File: config.mk
export PLATFORM = ihp-sg13g2
export DESIGN_NAME = tdp_bram_bist
export DESIGN_NICKNAME = d
export VERILOG_FILES = /design/src/rtl/tdp_bram_bist.sv
export SDC_FILE = /design/constraint.sdc
export NUM_CORES = 1
export LEC_CHECK = 0
export BUFFER_PORTS_ARGS = -buffer_cell sg13g2_buf_1
export CAP_MARGIN = 20
export CORE_UTILIZATION = 30
export DETAILED_ROUTE_END_ITERATION = 6
export GPL_ROUTABILITY_DRIVEN = 1
export GPL_TIMING_DRIVEN = 0
export PLACE_DENSITY = 0.62
export SLEW_MARGIN = 20
export SYNTH_ARGS = -nofsm -noshare
export SYNTH_HDL_FRONTEND = slang
export SYNTH_SLANG_ARGS = --single-unit
File: constraint.sdc
create_clock -name clk -period 1.8 [get_ports clk]
set_clock_uncertainty 0.1 [all_clocks]
set_input_delay 0.18 -clock clk [delete_from_list [all_inputs] [get_ports clk]]
set_output_delay 0.18 -clock clk [all_outputs]
set_load 0.1 [all_outputs]
File: src/rtl/tdp_bram_bist.sv
// March-style BIST for a true-dual-port BRAM: W0 writes P, R0W1 reads P on B while A writes ~P one
// address behind, R1 reads ~P on both ports in opposite directions, DRAIN checks the last read.
module tdp_bram_bist #(
  parameter int               ABITS = 8,
  parameter int               DBITS = 16,
  parameter int               DEPTH = 256,
  parameter logic [DBITS-1:0] SEED  = 16'hA5C3,
  parameter int               ECW   = 16
) (
  input  logic             clk,
  input  logic             rst_n,
  input  logic             start,
  output logic [ABITS-1:0] a_a,
  output logic [DBITS-1:0] wd_a,
  output logic             we_a,
  input  logic [DBITS-1:0] rd_a,
  output logic [ABITS-1:0] a_b,
  output logic [DBITS-1:0] wd_b,
  output logic             we_b,
  input  logic [DBITS-1:0] rd_b,
  output logic             busy,
  output logic             done,
  output logic             pass,
  output logic [ECW-1:0]   err_count,
  output logic [ABITS-1:0] fail_addr,
  output logic             fail_port
);

  localparam int          CW      = $clog2(DEPTH + 1);
  localparam logic [CW-1:0] LAST  = CW'(DEPTH - 1);
  localparam logic [CW-1:0] FINAL = CW'(DEPTH);

  typedef enum logic [2:0] {IDLE, W0, R0W1, R1, DRAIN} state_e;

  state_e           state_q, state_d;
  logic [CW-1:0]    cnt_q, cnt_d;
  logic [ECW-1:0]   errCnt_q, errCnt_d;
  logic             done_q, done_d, pass_q, pass_d;
  logic [ABITS-1:0] failAddr_q, failAddr_d;
  logic             failPort_q, failPort_d;
  logic             vA_q, vA_d, vB_q, vB_d;
  logic [ABITS-1:0] addrA_q, addrA_d, addrB_q, addrB_d;
  logic [DBITS-1:0] expA_q, expA_d, expB_q, expB_d;

  logic [ABITS-1:0] idx, idxPrev, idxRev;
  logic             misA, misB;
  logic [ECW:0]     errSum;

  function automatic logic [DBITS-1:0] pat(input logic [ABITS-1:0] x);
    return SEED ^ DBITS'(x);
  endfunction

  assign idx     = ABITS'(cnt_q);
  assign idxPrev = ABITS'(cnt_q - 1'b1);
  assign idxRev  = ABITS'(LAST - cnt_q);
  assign misA    = vA_q && (rd_a != expA_q);
  assign misB    = vB_q && (rd_b != expB_q);
  assign errSum  = {1'b0, errCnt_q} + (ECW+1)'(misA) + (ECW+1)'(misB);

  always_comb begin
    state_d    = state_q;
    cnt_d      = cnt_q;
    errCnt_d   = errSum[ECW] ? '1 : errSum[ECW-1:0];
    done_d     = done_q;
    pass_d     = pass_q;
    failAddr_d = failAddr_q;
    failPort_d = failPort_q;
    vA_d       = 1'b0;
    vB_d       = 1'b0;
    addrA_d    = '0;
    addrB_d    = '0;
    expA_d     = '0;
    expB_d     = '0;
    a_a        = '0;
    wd_a       = '0;
    we_a       = 1'b0;
    a_b        = '0;
    wd_b       = '0;
    we_b       = 1'b0;

    // Only the first mismatch is recorded; port A wins a same-cycle tie.
    if ((misA || misB) && errCnt_q == '0) begin
      failAddr_d = misA ? addrA_q : addrB_q;
      failPort_d = !misA;
    end

    unique case (state_q)
      IDLE: begin
        if (start) begin
          state_d    = W0;
          cnt_d      = '0;
          errCnt_d   = '0;
          done_d     = 1'b0;
          pass_d     = 1'b0;
          failAddr_d = '0;
          failPort_d = 1'b0;
        end
      end
      W0: begin
        we_a  = 1'b1;
        a_a   = idx;
        wd_a  = pat(idx);
        cnt_d = cnt_q + 1'b1;
        if (cnt_q == LAST) begin
          state_d = R0W1;
          cnt_d   = '0;
        end
      end
      R0W1: begin
        if (cnt_q != FINAL) begin
          a_b     = idx;
          wd_b    = pat(idx);
          vB_d    = 1'b1;
          addrB_d = idx;
          expB_d  = pat(idx);
        end
        if (cnt_q != '0) begin
          we_a = 1'b1;
          a_a  = idxPrev;
          wd_a = ~pat(idxPrev);
        end
        cnt_d = cnt_q + 1'b1;
        if (cnt_q == FINAL) begin
          state_d = R1;
          cnt_d   = '0;
        end
      end
      R1: begin
        a_a     = idx;
        a_b     = idxRev;
        wd_b    = pat(idxRev);
        vA_d    = 1'b1;
        vB_d    = 1'b1;
        addrA_d = idx;
        addrB_d = idxRev;
        expA_d  = ~pat(idx);
        expB_d  = ~pat(idxRev);
        cnt_d   = cnt_q + 1'b1;
        if (cnt_q == LAST) begin
          state_d = DRAIN;
          cnt_d   = '0;
        end
      end
      DRAIN: begin
        state_d = IDLE;
        done_d  = 1'b1;
        pass_d  = (errCnt_d == '0);
      end
      default: state_d = IDLE;
    endcase
  end

  always_ff @(posedge clk) begin
    if (!rst_n) begin
      state_q    <= IDLE;
      cnt_q      <= '0;
      errCnt_q   <= '0;
      done_q     <= 1'b0;
      pass_q     <= 1'b0;
      failAddr_q <= '0;
      failPort_q <= 1'b0;
      vA_q       <= 1'b0;
      vB_q       <= 1'b0;
      addrA_q    <= '0;
      addrB_q    <= '0;
      expA_q     <= '0;
      expB_q     <= '0;
    end else begin
      state_q    <= state_d;
      cnt_q      <= cnt_d;
      errCnt_q   <= errCnt_d;
      done_q     <= done_d;
      pass_q     <= pass_d;
      failAddr_q <= failAddr_d;
      failPort_q <= failPort_d;
      vA_q       <= vA_d;
      vB_q       <= vB_d;
      addrA_q    <= addrA_d;
      addrB_q    <= addrB_d;
      expA_q     <= expA_d;
      expB_q     <= expB_d;
    end
  end

  assign busy      = (state_q != IDLE);
  assign done      = done_q;
  assign pass      = pass_q;
  assign err_count = errCnt_q;
  assign fail_addr = failAddr_q;
  assign fail_port = failPort_q;

endmodule
* Word level (Yosys, flattened, before mapping)
Index checks and enable logic that the tools add are counted.
Word-level totals: logic and storage cells 90, output and inout bits 78, flip-flop bits (word level) 89
Cells by class: add/sub/neg operators 5, reductions and logical operators 17, equal/unequal tests 13, bitwise operators 6, multiplexer cells 36
Operators by type and width (number):
- $pmux 16 s2 | 3
- $mux 16 | 5
- $mux 8 | 6
- $not 16->16 | 3
- $logic_not 16->1 | 2
- $ne 16x16->1 | 2
- $pmux 8 s2 | 2
- $mux 9 | 3
- $pmux 9 s3 | 1
- $not 4->8 | 3
- $add 16x1->17 | 1
- $add 17x1->17 | 1
- $mux 3 | 4
- $pmux 3 s4 | 1
- $add 9x1->9 const B | 1
- $eq 9x8->1 const B | 1
- $eq 9x9->1 const B | 1
- $ne 9x9->1 const B | 1
- $reduce_bool 9->1 | 1
- $ne 2x2->1 const B | 4
- $pmux 1 s2 | 4
- $sub 8x1->8 const B | 1
- $sub 8x8->8 const A | 1
- $mux 1 | 7
- 12 further kinds | 18

* Longest topological paths before layout
Gate-level depths: netlist of run 1.
depth in word-level cells 7, gate-level depth with buffers 10

* Least setup slack after synthesis of run 1
OpenSTA, ideal clock, no wires.
kind register to output, start point register state_q[0], end point output wd_b[2], setup slack -0.505 ns, required time 1.520 ns, cell stages (with the launch flop) 7, arrival 2.025 ns, path through dfrbpq_1 inv_1 nor2_1 buf_1 nand2_1 o21ai_1 buf_1
Between the ends: longest elaborated chain between the ends 2, elaborated cells between the ends (all ways) 3, classes of those cells eq/ne (2); mux (1)
RTL lines:
- start: declaration | line 35 | state_e state_q, state_d;
- start signal: assignment | line 169 | state_q <= state_d;
- $eq 3x2->1 | line 87 | unique case (state_q)
- $pmux 16 s2 (*) | line 87
- end: declaration | line 18 | output logic [DBITS-1:0] wd_b,
Every way passes the cells marked *; elsewhere a longest branch is shown, timed or not.

* Worst setup path after layout of run 1
start point register cnt_q[1], end point output wd_a[6]
Between the ends: longest elaborated chain between the ends 5, elaborated cells between the ends (all ways) 6, classes of those cells add/sub (1); mux (2); bitwise (2); reduce/logical (1)
RTL lines:
- start: declaration | line 36 | logic [CW-1:0] cnt_q, cnt_d;
- start signal: assignment | line 170 | cnt_q <= cnt_d;
- $sub 8x1->8 | line 54 | assign idxPrev = ABITS'(cnt_q - 1'b1);
- $not 4->8 (no source line)
- $not 16->16 | line 120 | wd_a = ~pat(idxPrev);
- $mux 16 (*) | line 117 | if (cnt_q != '0) begin
- $pmux 16 s2 (*) | line 87
- end: declaration | line 14 | output logic [DBITS-1:0] wd_a,
Marked as above.

==> summary.md, run 1 <==
| Metric | Value |
|---|---|
| Setup WS post-layout | -0.0974 ns |
| Num CTS Buffers | 17 |
| CP top delay family | simple AND/OR/NAND/NOR gates |
| Placer Congestion | 0.573 |
| Cts hold-fix bufs | 0 |
| Pins over their fanout limit | 1 |
| Min-delay src | rst_n |
| I/O pin total | 113 |
| Lkg Pwr | 920 nW |
| Yosys cell types | 36 |
| Vias in the first global route | 4088 |
| Initial core utilization | 30.6% |
| Clock Sinks | 72 |
| Net Sw Power | 753 µW |
| CTS tree | built |
| CP endpoint kind | output port |
| CTS H-tree depth | 4 |
| WP data arrival | 1.62 ns |
| Sw Share | 17.2% |
| Final Cycle Share | 105% |
| # Max-Cap Violations | 0 |
| Initial antenna violation count | 0 |
| Register area share after synthesis | 47.2% |
| N_diodes | 0 |
| Reg2reg end | pass$_SDFFE_PN0P_ |
| Via density per instance | 5.47 |
| Initial DRC count | 348 |
| Hold Crit Depth | 3 |
| Share of power burned in registers | 49.6% |
| Hold Path Class | in2reg |
| Minimum clock period | 1.90 ns |
| Comb pwr share | 5.8% |
| Worst slew margin | 82.6% |
| Fin. max-slew vios | 0 |
| CP max stage cell | nor4_2 |
| CTS root buffer | buf_8 |
| Cell depth of the worst flop-to-flop path | 10 |
| Clock tree buffer depth | 2 |
| FP Rows | 41 |
| Syn avg cell area | 15.7 µm² |
| Worst-Margin Slew | 0.436 ns |
| Worst Hold End | expA_q[3]$_SDFF_PN0_ |
| WP buf/inv | 4 |
| Setup Crit Path Kind | reg2out |
| CP Launch Type | register |
| Antenna-violating nets left | 0 |
| Largest net degree at the start of global routing | 17 |
| Required @ worst endpoint | 1.52 ns |
| Post-Synthesis Cell Area | 7470 µm² |
| Final setup fails | 18 |
| Port-buffer cells | 107 |
| Global-route usage over all layers | 6.82% |
| Remaining Overflow, GRT | 0 |
| Post-synthesis cell count | 476 |
| RSZ-0062 raised after global routing | true |
| DP HPWL | 14500 µm |
| Reg2reg setup slack | 0.11 ns |
| Final net count | 773 |
| Area growth, synth to finish | 46.7% |
| Failing checks | fanout limit, setup timing |
| Die height | 193 µm |
| Pwr/cell area | 400 nW/µm² |
| Placed cell areas | 9100 µm² |
| Post-layout util | 44.9% |
| CTS clk-pin slew, worst paths | 0.03 ns |
| Hold Vio Cnt, Final | 0 |
| Power Internal | 3.63 mW |
| Fin area | 11000 µm² |
| Core Area | 24400 µm² |
| CP Cell Sequence | nor4_2 > nand2_2 > nor3_2 > a21o_1 > buf_8 > inv_16 > buf_16 > nand2_2 > a21o_1 > o21ai_1 > buf_8 |
| Via count | 4111 |
| Chip width | 193 µm |
| Worst IR Drop VDD | 5.65 mV |
| Launch point of the worst reg-to-reg path | addrA_q[6]$_SDFF_PN0_ |
| Share of cells above drive strength 1 | 19.4% |
| CP max FO | 7 |
| Max Clock Freq | 527 MHz |
| Tap Count | 0 |
| Synth Register Bits | 72 |
| Die area | 37200 µm² |
| First-pass GRT wire length | 28400 µm |
| 1st-pass router iterations | 4 |
| Wire per inst | 25.4 µm |
| Drt total wl | 19100 µm |
| Clock Latency Late Sink | 0.29 ns |
| Clock power frac | 44.6% |
| Outcome | complete, but fails checks |
| DRC viols | 0 |
| CP max stage delay | 0.22 ns |
| Yosys warns | 1 |
## through the flow
step	total power [mW]	hold slack [ns]	setup WS [ns]	instances	setup TNS [ns]
after floorplan	2.35	0.219	-0.111	551	-0.475
after global placement	2.40	0.190	-0.155	658	-0.627
after detailed placement	2.41	0.193	-0.278	682	-4.54
after CTS	4.40	0.00244	-0.0940	737	-0.615
after global routing	4.51	0.0204	-0.169	751	-2.51
final	4.38	0.0308	-0.0974	751	-0.776
## registers in the layout (all words and copies together), names as in the netlist
signal     flops
err_count     16
expB_q        10
cnt_q          9
addrB_q        8
fail_addr      8
addrA_q        7
expA_q         6
state_q        3
done           1
fail_port      1
pass           1
vA_q           1
vB_q           1
## area by class of cell
cell class	count	area (µm²)
multi-input combinational	328	3430
tie	77	559
fill	1466	13400
sequential	72	3550
clock inverter	8	43.5
inverter	22	163
timing repair buffer	171	1900
clock buffer	24	800
buffer	49	513
## synthesized netlist by cell type, drive strengths merged
cell    count  area (µm²)
dfrbpq     72        3530
nand3       7        63.5
tiehi       1        7.26
nor3       21         220
o21ai      27         245
nor2b       1        9.07
inv        22         132
mux2       18         327
a21oi      37         347
nand2      45         334
and2       31         281
a22oi      11         119
and3        3        38.1
tielo       1        7.26
nor4        7        98.0
a221oi      6        87.1
or2         5        45.4
buf        52         457
nor2       48         352
a21o        6        76.2
and4        9         131
or4         3        43.5
xor2        9         131
nand2b     12         109
nand4      10         109
xnor2      12         174
## kinds of logic after synthesis
kind of cell	after synthesis	share of synthesized area (%)
compound gates	87	11.7
xor+xnor	21	4.08
buf+inv	74	7.89
flops	72	47.2
mux	18	4.37
other cells	2	0.194
simple gates	202	24.5
## power by group through the flow
stage                     sequential, mW  clock [mW]  combinational, mW
after floorplan                     2.19           0              0.162
after global placement              2.19           0              0.211
after detailed placement            2.19           0              0.220
after CTS                           2.17        1.99              0.237
after global routing                2.17        2.07              0.272
final                               2.17        1.96              0.254
## worst max path at each step
stage | start | to | slack, ns | cells after the start
floorplan | state_q[0]$_SDFFE_PN0P_ | wd_b[4] | -0.11 | 6
global placement | cnt_q[2]$_SDFFE_PN0P_ | a_a[1] | -0.16 | 11
detailed placement | cnt_q[2]$_SDFFE_PN0P_ | wd_a[6] | -0.28 | 12
CTS | cnt_q[0]$_SDFFE_PN0P_ | wd_a[6] | -0.09 | 11
global route | cnt_q[0]$_SDFFE_PN0P_ | wd_a[6] | -0.17 | 11
finish | cnt_q[1]$_SDFFE_PN0P_ | wd_a[6] | -0.1 | 11
## placed cells by master, fill, tap and decap left out, types with 3 or more instances in the layout
cell type	instances
buf_8	40
tielo	5
nand2b_1	12
dfrbpq_2	10
nor4_1	4
or4_1	3
a21oi_2	7
buf_4	13
o21ai_1	27
a221oi_1	6
a21o_1	6
nand4_1	10
dfrbpq_1	62
buf_16	17
nor2_1	44
xor2_1	9
nor4_2	3
a21oi_1	30
nand2_1	36
nor3_1	16
and4_1	9
tiehi	72
buf_2	28
nor3_2	5
xnor2_1	12
nand3_1	7
mux2_1	17
or2_1	5
inv_1	25
and2_1	29
nand2_2	9
buf_1	146
nor2_2	4
a22oi_1	11
## tightest hold or removal path: stages
cell,delay (ns)
buf_1,0.09
nand2_1,0.07
nor2_1,0.05
## metal layers
| metal | vias to the layer above | GRT usage [%] | routed length [µm] |
|---|---|---|---|
| Metal1 | 2119 | - | - |
| Metal2 | 1849 | 17.5 | 10200 |
| Metal3 | 143 | 10.5 | 8050 |
| Metal4 | 0 | 0.0839 | 876 |
| Metal5 | - | 0 | 0 |
## what timing repair did
action                     CTS  global route
setup endpoints to repair   52            55
setup buffers               27            18
gates resized for setup    120            40
pin swaps                   13            14
Note: power is estimated with default switching activity, not from simulation.
==> run 2, diff against run 1 <==
--- a/config.mk
+++ b/config.mk
@@ -8,6 +8,7 @@
 export BUFFER_PORTS_ARGS = -buffer_cell sg13g2_buf_1
 export CAP_MARGIN = 20
 export CORE_UTILIZATION = 30
+export CTS_BUF_LIST = sg13g2_buf_8 sg13g2_buf_16
 export DETAILED_ROUTE_END_ITERATION = 6
 export GPL_ROUTABILITY_DRIVEN = 1
 export GPL_TIMING_DRIVEN = 0
==> run 2 against run 1 <==
  * The flow still finishes with violations (fanout limit, setup timing)
  * Routed wire length decreased by 0.25%
  * Utilization down 0.052 points
  * Critical path depth unchanged
  * Sequential power about the same
  * Die area stayed put
  * Critical path type unchanged
==> summary.md, run 2 (same netlist as run 1, synthesis figures left out) <==
| Metric | Value |
|---|---|
| Die area | 37200 µm² (unchanged) |
| Commonest non-fill, non-tap cells in the layout | 139 x buf_1, 72 x tiehi, 62 x dfrbpq_1, 44 x nor2_1, 40 x buf_8 (was 146 x buf_1, 72 x tiehi, 62 x dfrbpq_1, 44 x nor2_1, 40 x buf_8) |
| Post-layout util | 44.9% (about the same) |
| Worst IR Drop VDD | 5.65 mV (about the same) |
| Hold Vio Cnt, Final | 0 (unchanged) |
| Final setup fails | 18 (unchanged) |
| CP endpoint kind | output port (unchanged) |
| CTS H-tree depth | 4 (unchanged) |
| Outcome | complete, but fails checks (unchanged) |
| Clock Sinks | 72 (unchanged) |
| 1st-pass router iterations | 4 (unchanged) |
| # Max-Cap Violations | 0 (unchanged) |
| CP Launch Type | register (unchanged) |
| Max Clock Freq | 529 MHz (was 527 MHz) |
| WL Metal3 | 8030 µm (was 8050 µm) |
| First-pass GRT wire length | 28400 µm (unchanged) |
| Area growth, synth to finish | 46.5% (was 46.7%) |
| Launch point of the worst reg-to-reg path | addrA_q[6]$_SDFF_PN0_ (unchanged) |
| Fin. max-slew vios | 0 (unchanged) |
| WP data arrival | 1.61 ns (was 1.62 ns) |
| Setup Crit Path Kind | reg2out (unchanged) |
| Worst-Margin Slew | 0.436 ns (about the same) |
| Pwr/cell area | 398 nW/µm² (was 400 nW/µm²) |
| Failing checks | fanout limit, setup timing (unchanged) |
| N_diodes | 0 (unchanged) |
| CTS tree | built (unchanged) |
| Antenna-violating nets left | 0 (unchanged) |
| Largest register FFs | 16 (unchanged) |
| RSZ-0062 raised after global routing | true (unchanged) |
| Reg2reg setup slack | 0.12 ns (was 0.11 ns) |
| Min-delay src | rst_n (unchanged) |
| Via count | 4086 (was 4111) |
| Clock Latency Late Sink | 0.29 ns (about the same) |
| Minimum clock period | 1.89 ns (was 1.90 ns) |
| CTS root buffer | buf_8 (unchanged) |
| I/O pin total | 113 (unchanged) |
| Cell depth of the worst flop-to-flop path | 10 (unchanged) |
| Worst setup path end | wd_a[6] (unchanged) |
| Clock tree buffer depth | 2 (unchanged) |
| Cts hold-fix bufs | 0 (unchanged) |
| Final net count | 773 (unchanged) |
| Pins over their fanout limit | 1 (unchanged) |
| DP HPWL | 14500 µm (unchanged) |
| Power, Total | 4.36 mW (was 4.38 mW) |
| Num CTS Buffers | 17 (unchanged) |
| Initial DRC count | 349 (was 348) |
| Final Cycle Share | 105% (about the same) |
| Pre-CTS setup slack | -0.278 ns (unchanged) |
| DRC viols | 0 (unchanged) |
| Vias in the first global route | 4088 (unchanged) |
| Metal2 WL | 9980 µm (was 10200 µm) |
| Remaining Overflow, GRT | 0 (unchanged) |
| Chip width | 193 µm (unchanged) |
| Required @ worst endpoint | 1.52 ns (about the same) |
| Most common cell after layout, fill and taps aside | buf_1 (unchanged) |
| Global-route usage over all layers | 6.82% (unchanged) |
| Die height | 193 µm (unchanged) |
| Wire per inst | 25.4 µm (about the same) |
| Port-buffer cells | 107 (unchanged) |
| Lkg Pwr | 921 nW (was 920 nW) |
| Crit. Startpoint | cnt_q[1]$_SDFFE_PN0P_ (unchanged) |
| Initial antenna violation count | 0 (unchanged) |
| Initial core utilization | 30.6% (unchanged) |
| Fin area | 10900 µm² (was 11000 µm²) |
| Hold Crit Depth | 3 (unchanged) |
| FP Rows | 41 (unchanged) |
| Metal4 WL | 1030 µm (was 876 µm) |
| Largest net degree at the start of global routing | 17 (unchanged) |
| CP max FO | 7 (unchanged) |
| Placed cell areas | 9100 µm² (unchanged) |
| Tap Count | 0 (unchanged) |
| Worst slew margin | 82.6% (unchanged) |
| Via density per instance | 5.44 (was 5.47) |
| Setup WS post-layout | -0.0915 ns (was -0.0974 ns) |
| Hold Path Class | in2reg (unchanged) |
| Drt total wl | 19000 µm (was 19100 µm) |
| Hold_ws | 0.0304 ns (was 0.0308 ns) |
| Share of cells above drive strength 1 | 19.4% (unchanged) |
| Placer Congestion | 0.573 (unchanged) |
| Reg2reg end | pass$_SDFFE_PN0P_ (unchanged) |
| Core Area | 24400 µm² (unchanged) |
| CTS clk-pin slew, worst paths | 0.03 ns (about the same) |
| DR top layer | Metal4 (unchanged) |
-- run 2: changes by cell type in the layout (fill, tap and decap cells not counted) --
cell / delta
buf_1: -7
inv_1: +7
-- run 2: repair_timing --
| action | CTS | global route |
|---|---|---|
| setup endpoints to repair | 52 | 55 |
| gates resized for setup | 120 | 40 |
| pin swaps | 13 | 14 |
| setup buffers | 27 | 18 |
| hold endpoints to repair | 0 | 0 |
-- run 2: worst min-delay path by stage --
stage | end
detailed placement | fail_addr[2]$_SDFF_PN0_
global route | expA_q[3]$_SDFF_PN0_
CTS | expA_q[3]$_SDFF_PN0_
floorplan | state_q[0]$_SDFFE_PN0P_
global placement | fail_addr[6]$_SDFF_PN0_
finish | expA_q[3]$_SDFF_PN0_
-- run 2: routing by layer --
layer,track usage [%],up-vias
Metal1,-,2120
Metal3,10.5,147
Metal4,0.0839,0
Metal5,0,-
Metal2,17.5,1819
-- run 2: critical path, cell delays in order, from the launching register on --
cell and delay [ns]:
dfrbpq_2 0.19, nor4_2 0.22, nand2_2 0.10, nor3_2 0.11
a21o_1 0.15, buf_8 0.10, inv_16 0.03, buf_16 0.07
nand2_2 0.04, a21o_1 0.11, o21ai_1 0.08, buf_8 0.13
-- run 2: where the power goes --
part	total [mW]	internal (mW)	switching, mW
Combinational	0.253	0.0740	0.179
Clock	1.93	1.35	0.575
Sequential	2.17	2.17	0.00219
Total	4.36	3.60	0.756
-- run 2: through the flow --
| stage | TNS, ns | std cells |
|---|---|---|
| 2_1_floorplan | -0.475 | 551 |
| 3_3_place_gp | -0.627 | 658 |
| 3_5_place_dp | -4.54 | 682 |
| 4_1_cts | -0.617 | 737 |
| 5_1_grt | -2.52 | 751 |
| 6_report | -0.673 | 751 |
-- run 2: layout make-up --
type                    instances  area [µm²]
fillers                      1466       13500
multi-input cells             328        3430
inverters                      22         163
repair buffers                171        1900
plain buffers                  49         513
tie cells                      77         559
clock inverters                15        81.6
flip-flops and latches         72        3550
clock buffers                  17         749
==> run 3, diff against run 2 <==
--- a/config.mk
+++ b/config.mk
@@ -7,12 +7,12 @@
 export LEC_CHECK = 0
 export BUFFER_PORTS_ARGS = -buffer_cell sg13g2_buf_1
 export CAP_MARGIN = 20
-export CORE_UTILIZATION = 30
+export CORE_UTILIZATION = 55
 export CTS_BUF_LIST = sg13g2_buf_8 sg13g2_buf_16
 export DETAILED_ROUTE_END_ITERATION = 6
 export GPL_ROUTABILITY_DRIVEN = 1
 export GPL_TIMING_DRIVEN = 0
-export PLACE_DENSITY = 0.62
+export PLACE_DENSITY = 0.95
 export SLEW_MARGIN = 20
 export SYNTH_ARGS = -nofsm -noshare
 export SYNTH_HDL_FRONTEND = slang
==> run 3 against run 2 <==
  * The run still ends with fanout limit, setup timing unresolved
  * Critical path depth increased by 1
  * Worst hold slack improved by 0.083 ns
  * Sequential power about the same
  * Global-route usage increased by 8.4 points
  * Non-clock buffer count increased by 17
  * Register-to-register slack got worse by 0.19 ns
  * First-iteration DRC count increased by 150%
  * Die area decreased by 38%
  * Highest routed layer is now Metal5
==> summary.md, run 3 (same netlist as run 1, synthesis figures left out) <==
| Metric | Value |
|---|---|
| Tap Count | 0 (unchanged) |
| Min-delay src | start (was rst_n) |
| Clock Sinks | 72 (unchanged) |
| # fillers | 338 (was 1466) |
| Lkg Pwr | 242 nW (was 921 nW) |
| Final setup fails | 38 (was 18) |
| DRC viols | 0 (unchanged) |
| RSZ-0062 raised after global routing | true (unchanged) |
| Via density per instance | 7.05 (was 5.44) |
| Pre-CTS setup slack | -0.439 ns (was -0.278 ns) |
| Commonest non-fill, non-tap cells in the layout | 141 x buf_1, 72 x tiehi, 60 x dfrbpq_1, 49 x buf_8, 41 x nor2_1 (was 139 x buf_1, 72 x tiehi, 62 x dfrbpq_1, 44 x nor2_1, 40 x buf_8) |
| Reg2reg setup slack | -0.07 ns (was 0.12 ns) |
| Setup Crit Path Kind | reg2out (unchanged) |
| Area growth, synth to finish | 56.0% (was 46.5%) |
| CP max FO | 5 (was 7) |
| Final net count | 790 (was 773) |
| CP Launch Type | register (unchanged) |
| Wire per inst | 39.9 µm (was 25.4 µm) |
| CTS tree | built (unchanged) |
| Placer Congestion | 0.544 (was 0.573) |
| Initial antenna violation count | 0 (unchanged) |
| Largest net degree at the start of global routing | 17 (unchanged) |
| CTS root buffer | buf_8 (unchanged) |
| Share of cells above drive strength 1 | 22.4% (was 19.4%) |
| FP Rows | 30 (was 41) |
| Pwr/cell area | 386 nW/µm² (was 398 nW/µm²) |
| Hold Crit Depth | 3 (unchanged) |
| Most common cell after layout, fill and taps aside | buf_1 (unchanged) |
| I/O pin total | 113 (unchanged) |
| Die area | 23000 µm² (was 37200 µm²) |
| CTS clk-pin slew, worst paths | 0.03 ns (about the same) |
| Clock tree buffer depth | 2 (unchanged) |
| Placed cells | 682 (unchanged) |
| Worst slew margin | 81.8% (was 82.6%) |
| Reg2reg end | err_count[0]$_SDFF_PN0_ (was pass$_SDFFE_PN0P_) |
| Hold Vio Cnt, Final | 0 (unchanged) |
| Antenna-violating nets left | 0 (unchanged) |
| Cell depth of the worst flop-to-flop path | 11 (was 10) |
| Initial core utilization | 56.7% (was 30.6%) |
| Setup WS post-layout | -0.291 ns (was -0.0915 ns) |
| Global-route usage over all layers | 15.2% (was 6.82%) |
| Max Clock Freq | 478 MHz (was 529 MHz) |
| Area of the multi-input gates | 3460 µm² (was 3430 µm²) |
| CP endpoint kind | output port (unchanged) |
| Worst IR Drop VDD | 7.23 mV (was 5.65 mV) |
| Chip width | 152 µm (was 193 µm) |
| Port-buffer cells | 107 (unchanged) |
| Minimum clock period | 2.09 ns (was 1.89 ns) |
| Core Area | 13200 µm² (was 24400 µm²) |
| Worst-Margin Slew | 0.455 ns (was 0.436 ns) |
| Register area | 3550 µm² (about the same) |
| N_diodes | 0 (unchanged) |
| Remaining Overflow, GRT | 0 (unchanged) |
| WP data arrival | 1.81 ns (was 1.61 ns) |
| Initial DRC count | 856 (was 349) |
| Die height | 152 µm (was 193 µm) |
| Vias in the first global route | 4798 (was 4088) |
| Setup TNS | -4.10 ns (was -0.673 ns) |
| First-pass GRT wire length | 38500 µm (was 28400 µm) |
| Hold Path Class | in2reg (unchanged) |
| Num CTS Buffers | 17 (unchanged) |
| Failing checks | fanout limit, setup timing (unchanged) |
| Launch point of the worst reg-to-reg path | expA_q[2]$_SDFF_PN0_ (was addrA_q[6]$_SDFF_PN0_) |
| Worst Hold End | state_q[0]$_SDFFE_PN0P_ (was expA_q[3]$_SDFF_PN0_) |
| 1st-pass router iterations | 5 (was 4) |
| Largest register FFs | 16 (unchanged) |
| Final cell count without fillers | 768 (was 751) |
| Required @ worst endpoint | 1.52 ns (about the same) |
| Outcome | complete, but fails checks (unchanged) |
| # Max-Cap Violations | 0 (unchanged) |
| DP HPWL | 14400 µm (was 14500 µm) |
| Final Cycle Share | 116% (was 105%) |
| Clock Latency Late Sink | 0.30 ns (was 0.29 ns) |
| Power, Total | 4.50 mW (was 4.36 mW) |
| Drt total wl | 30600 µm (was 19000 µm) |
| Via count | 5416 (was 4086) |
| Pins over their fanout limit | 1 (unchanged) |
| CTS H-tree depth | 4 (unchanged) |
| Fin. max-slew vios | 0 (unchanged) |
==> run 3: metal layers <==
metal | wire length [µm] | GRT usage (%) | share of wire [%]
Metal4 | 6230 | 3.15 | 20
Metal5 | 96 | 0 | 0.31
Metal3 | 10800 | 18.7 | 35
Metal2 | 13500 | 42.5 | 44
==> run 3: through the flow <==
stage	utilization [%]	instance area, µm²	hold slack (ns)
finish	88.5	11700	0.113
global route	88.5	11700	0.111
CTS	84.0	11100	0.00875
detailed placement	69.1	9100	0.193
global placement	67.8	8930	0.189
floorplan	-	8150	0.219
==> run 3: area by class of cell <==
type                       instances  share of cell area (%)
clock buffer                      17                    6.43
timing repair buffer             192                    21.8
clock inverter                    15                   0.701
sequential                        72                    30.5
inverter                          22                    1.40
multi-input combinational        328                    29.7
tie                               77                    4.80
buffer                            45                    4.70
==> run 3: how the worst max path moves through the flow <==
| stage | startpoint | endpoint | slack (ns) | cells past startpoint |
|---|---|---|---|---|
| CTS | cnt_q[0]$_SDFFE_PN0P_ | a_a[1] | -0.24 | 12 |
| global route | cnt_q[2]$_SDFFE_PN0P_ | a_a[2] | -0.38 | 12 |
| global placement | cnt_q[2]$_SDFFE_PN0P_ | a_a[1] | -0.1 | 11 |
| floorplan | state_q[0]$_SDFFE_PN0P_ | wd_b[4] | -0.11 | 6 |
| finish | cnt_q[2]$_SDFFE_PN0P_ | a_a[2] | -0.29 | 12 |
| detailed placement | cnt_q[0]$_SDFFE_PN0P_ | a_a[1] | -0.44 | 13 |
==> run 3: repair_timing <==
action | CTS | global route
resized for setup | 152 | 81
hold buffers | 0 | 0
gates cloned | 0 | 0
setup endpoints to repair | 55 | 78
setup buffers | 69 | 43
pin swaps | 17 | 27
==> run 3: power by group <==
part           switching (mW)  internal, mW
combinational           0.212        0.0769
sequential            0.00341          2.17
clock                   0.685          1.36
==> run 3: critical path, stage by stage (launching register included) <==
cell	delay [ns]
dfrbpq_2	0.21
nor4_2	0.20
nand2_2	0.09
nor3_2	0.11
a21o_1	0.18
buf_8	0.11
inv_16	0.03
buf_16	0.07
buf_2	0.10
buf_16	0.08
nand2b_2	0.04
a22oi_1	0.13
buf_8	0.15
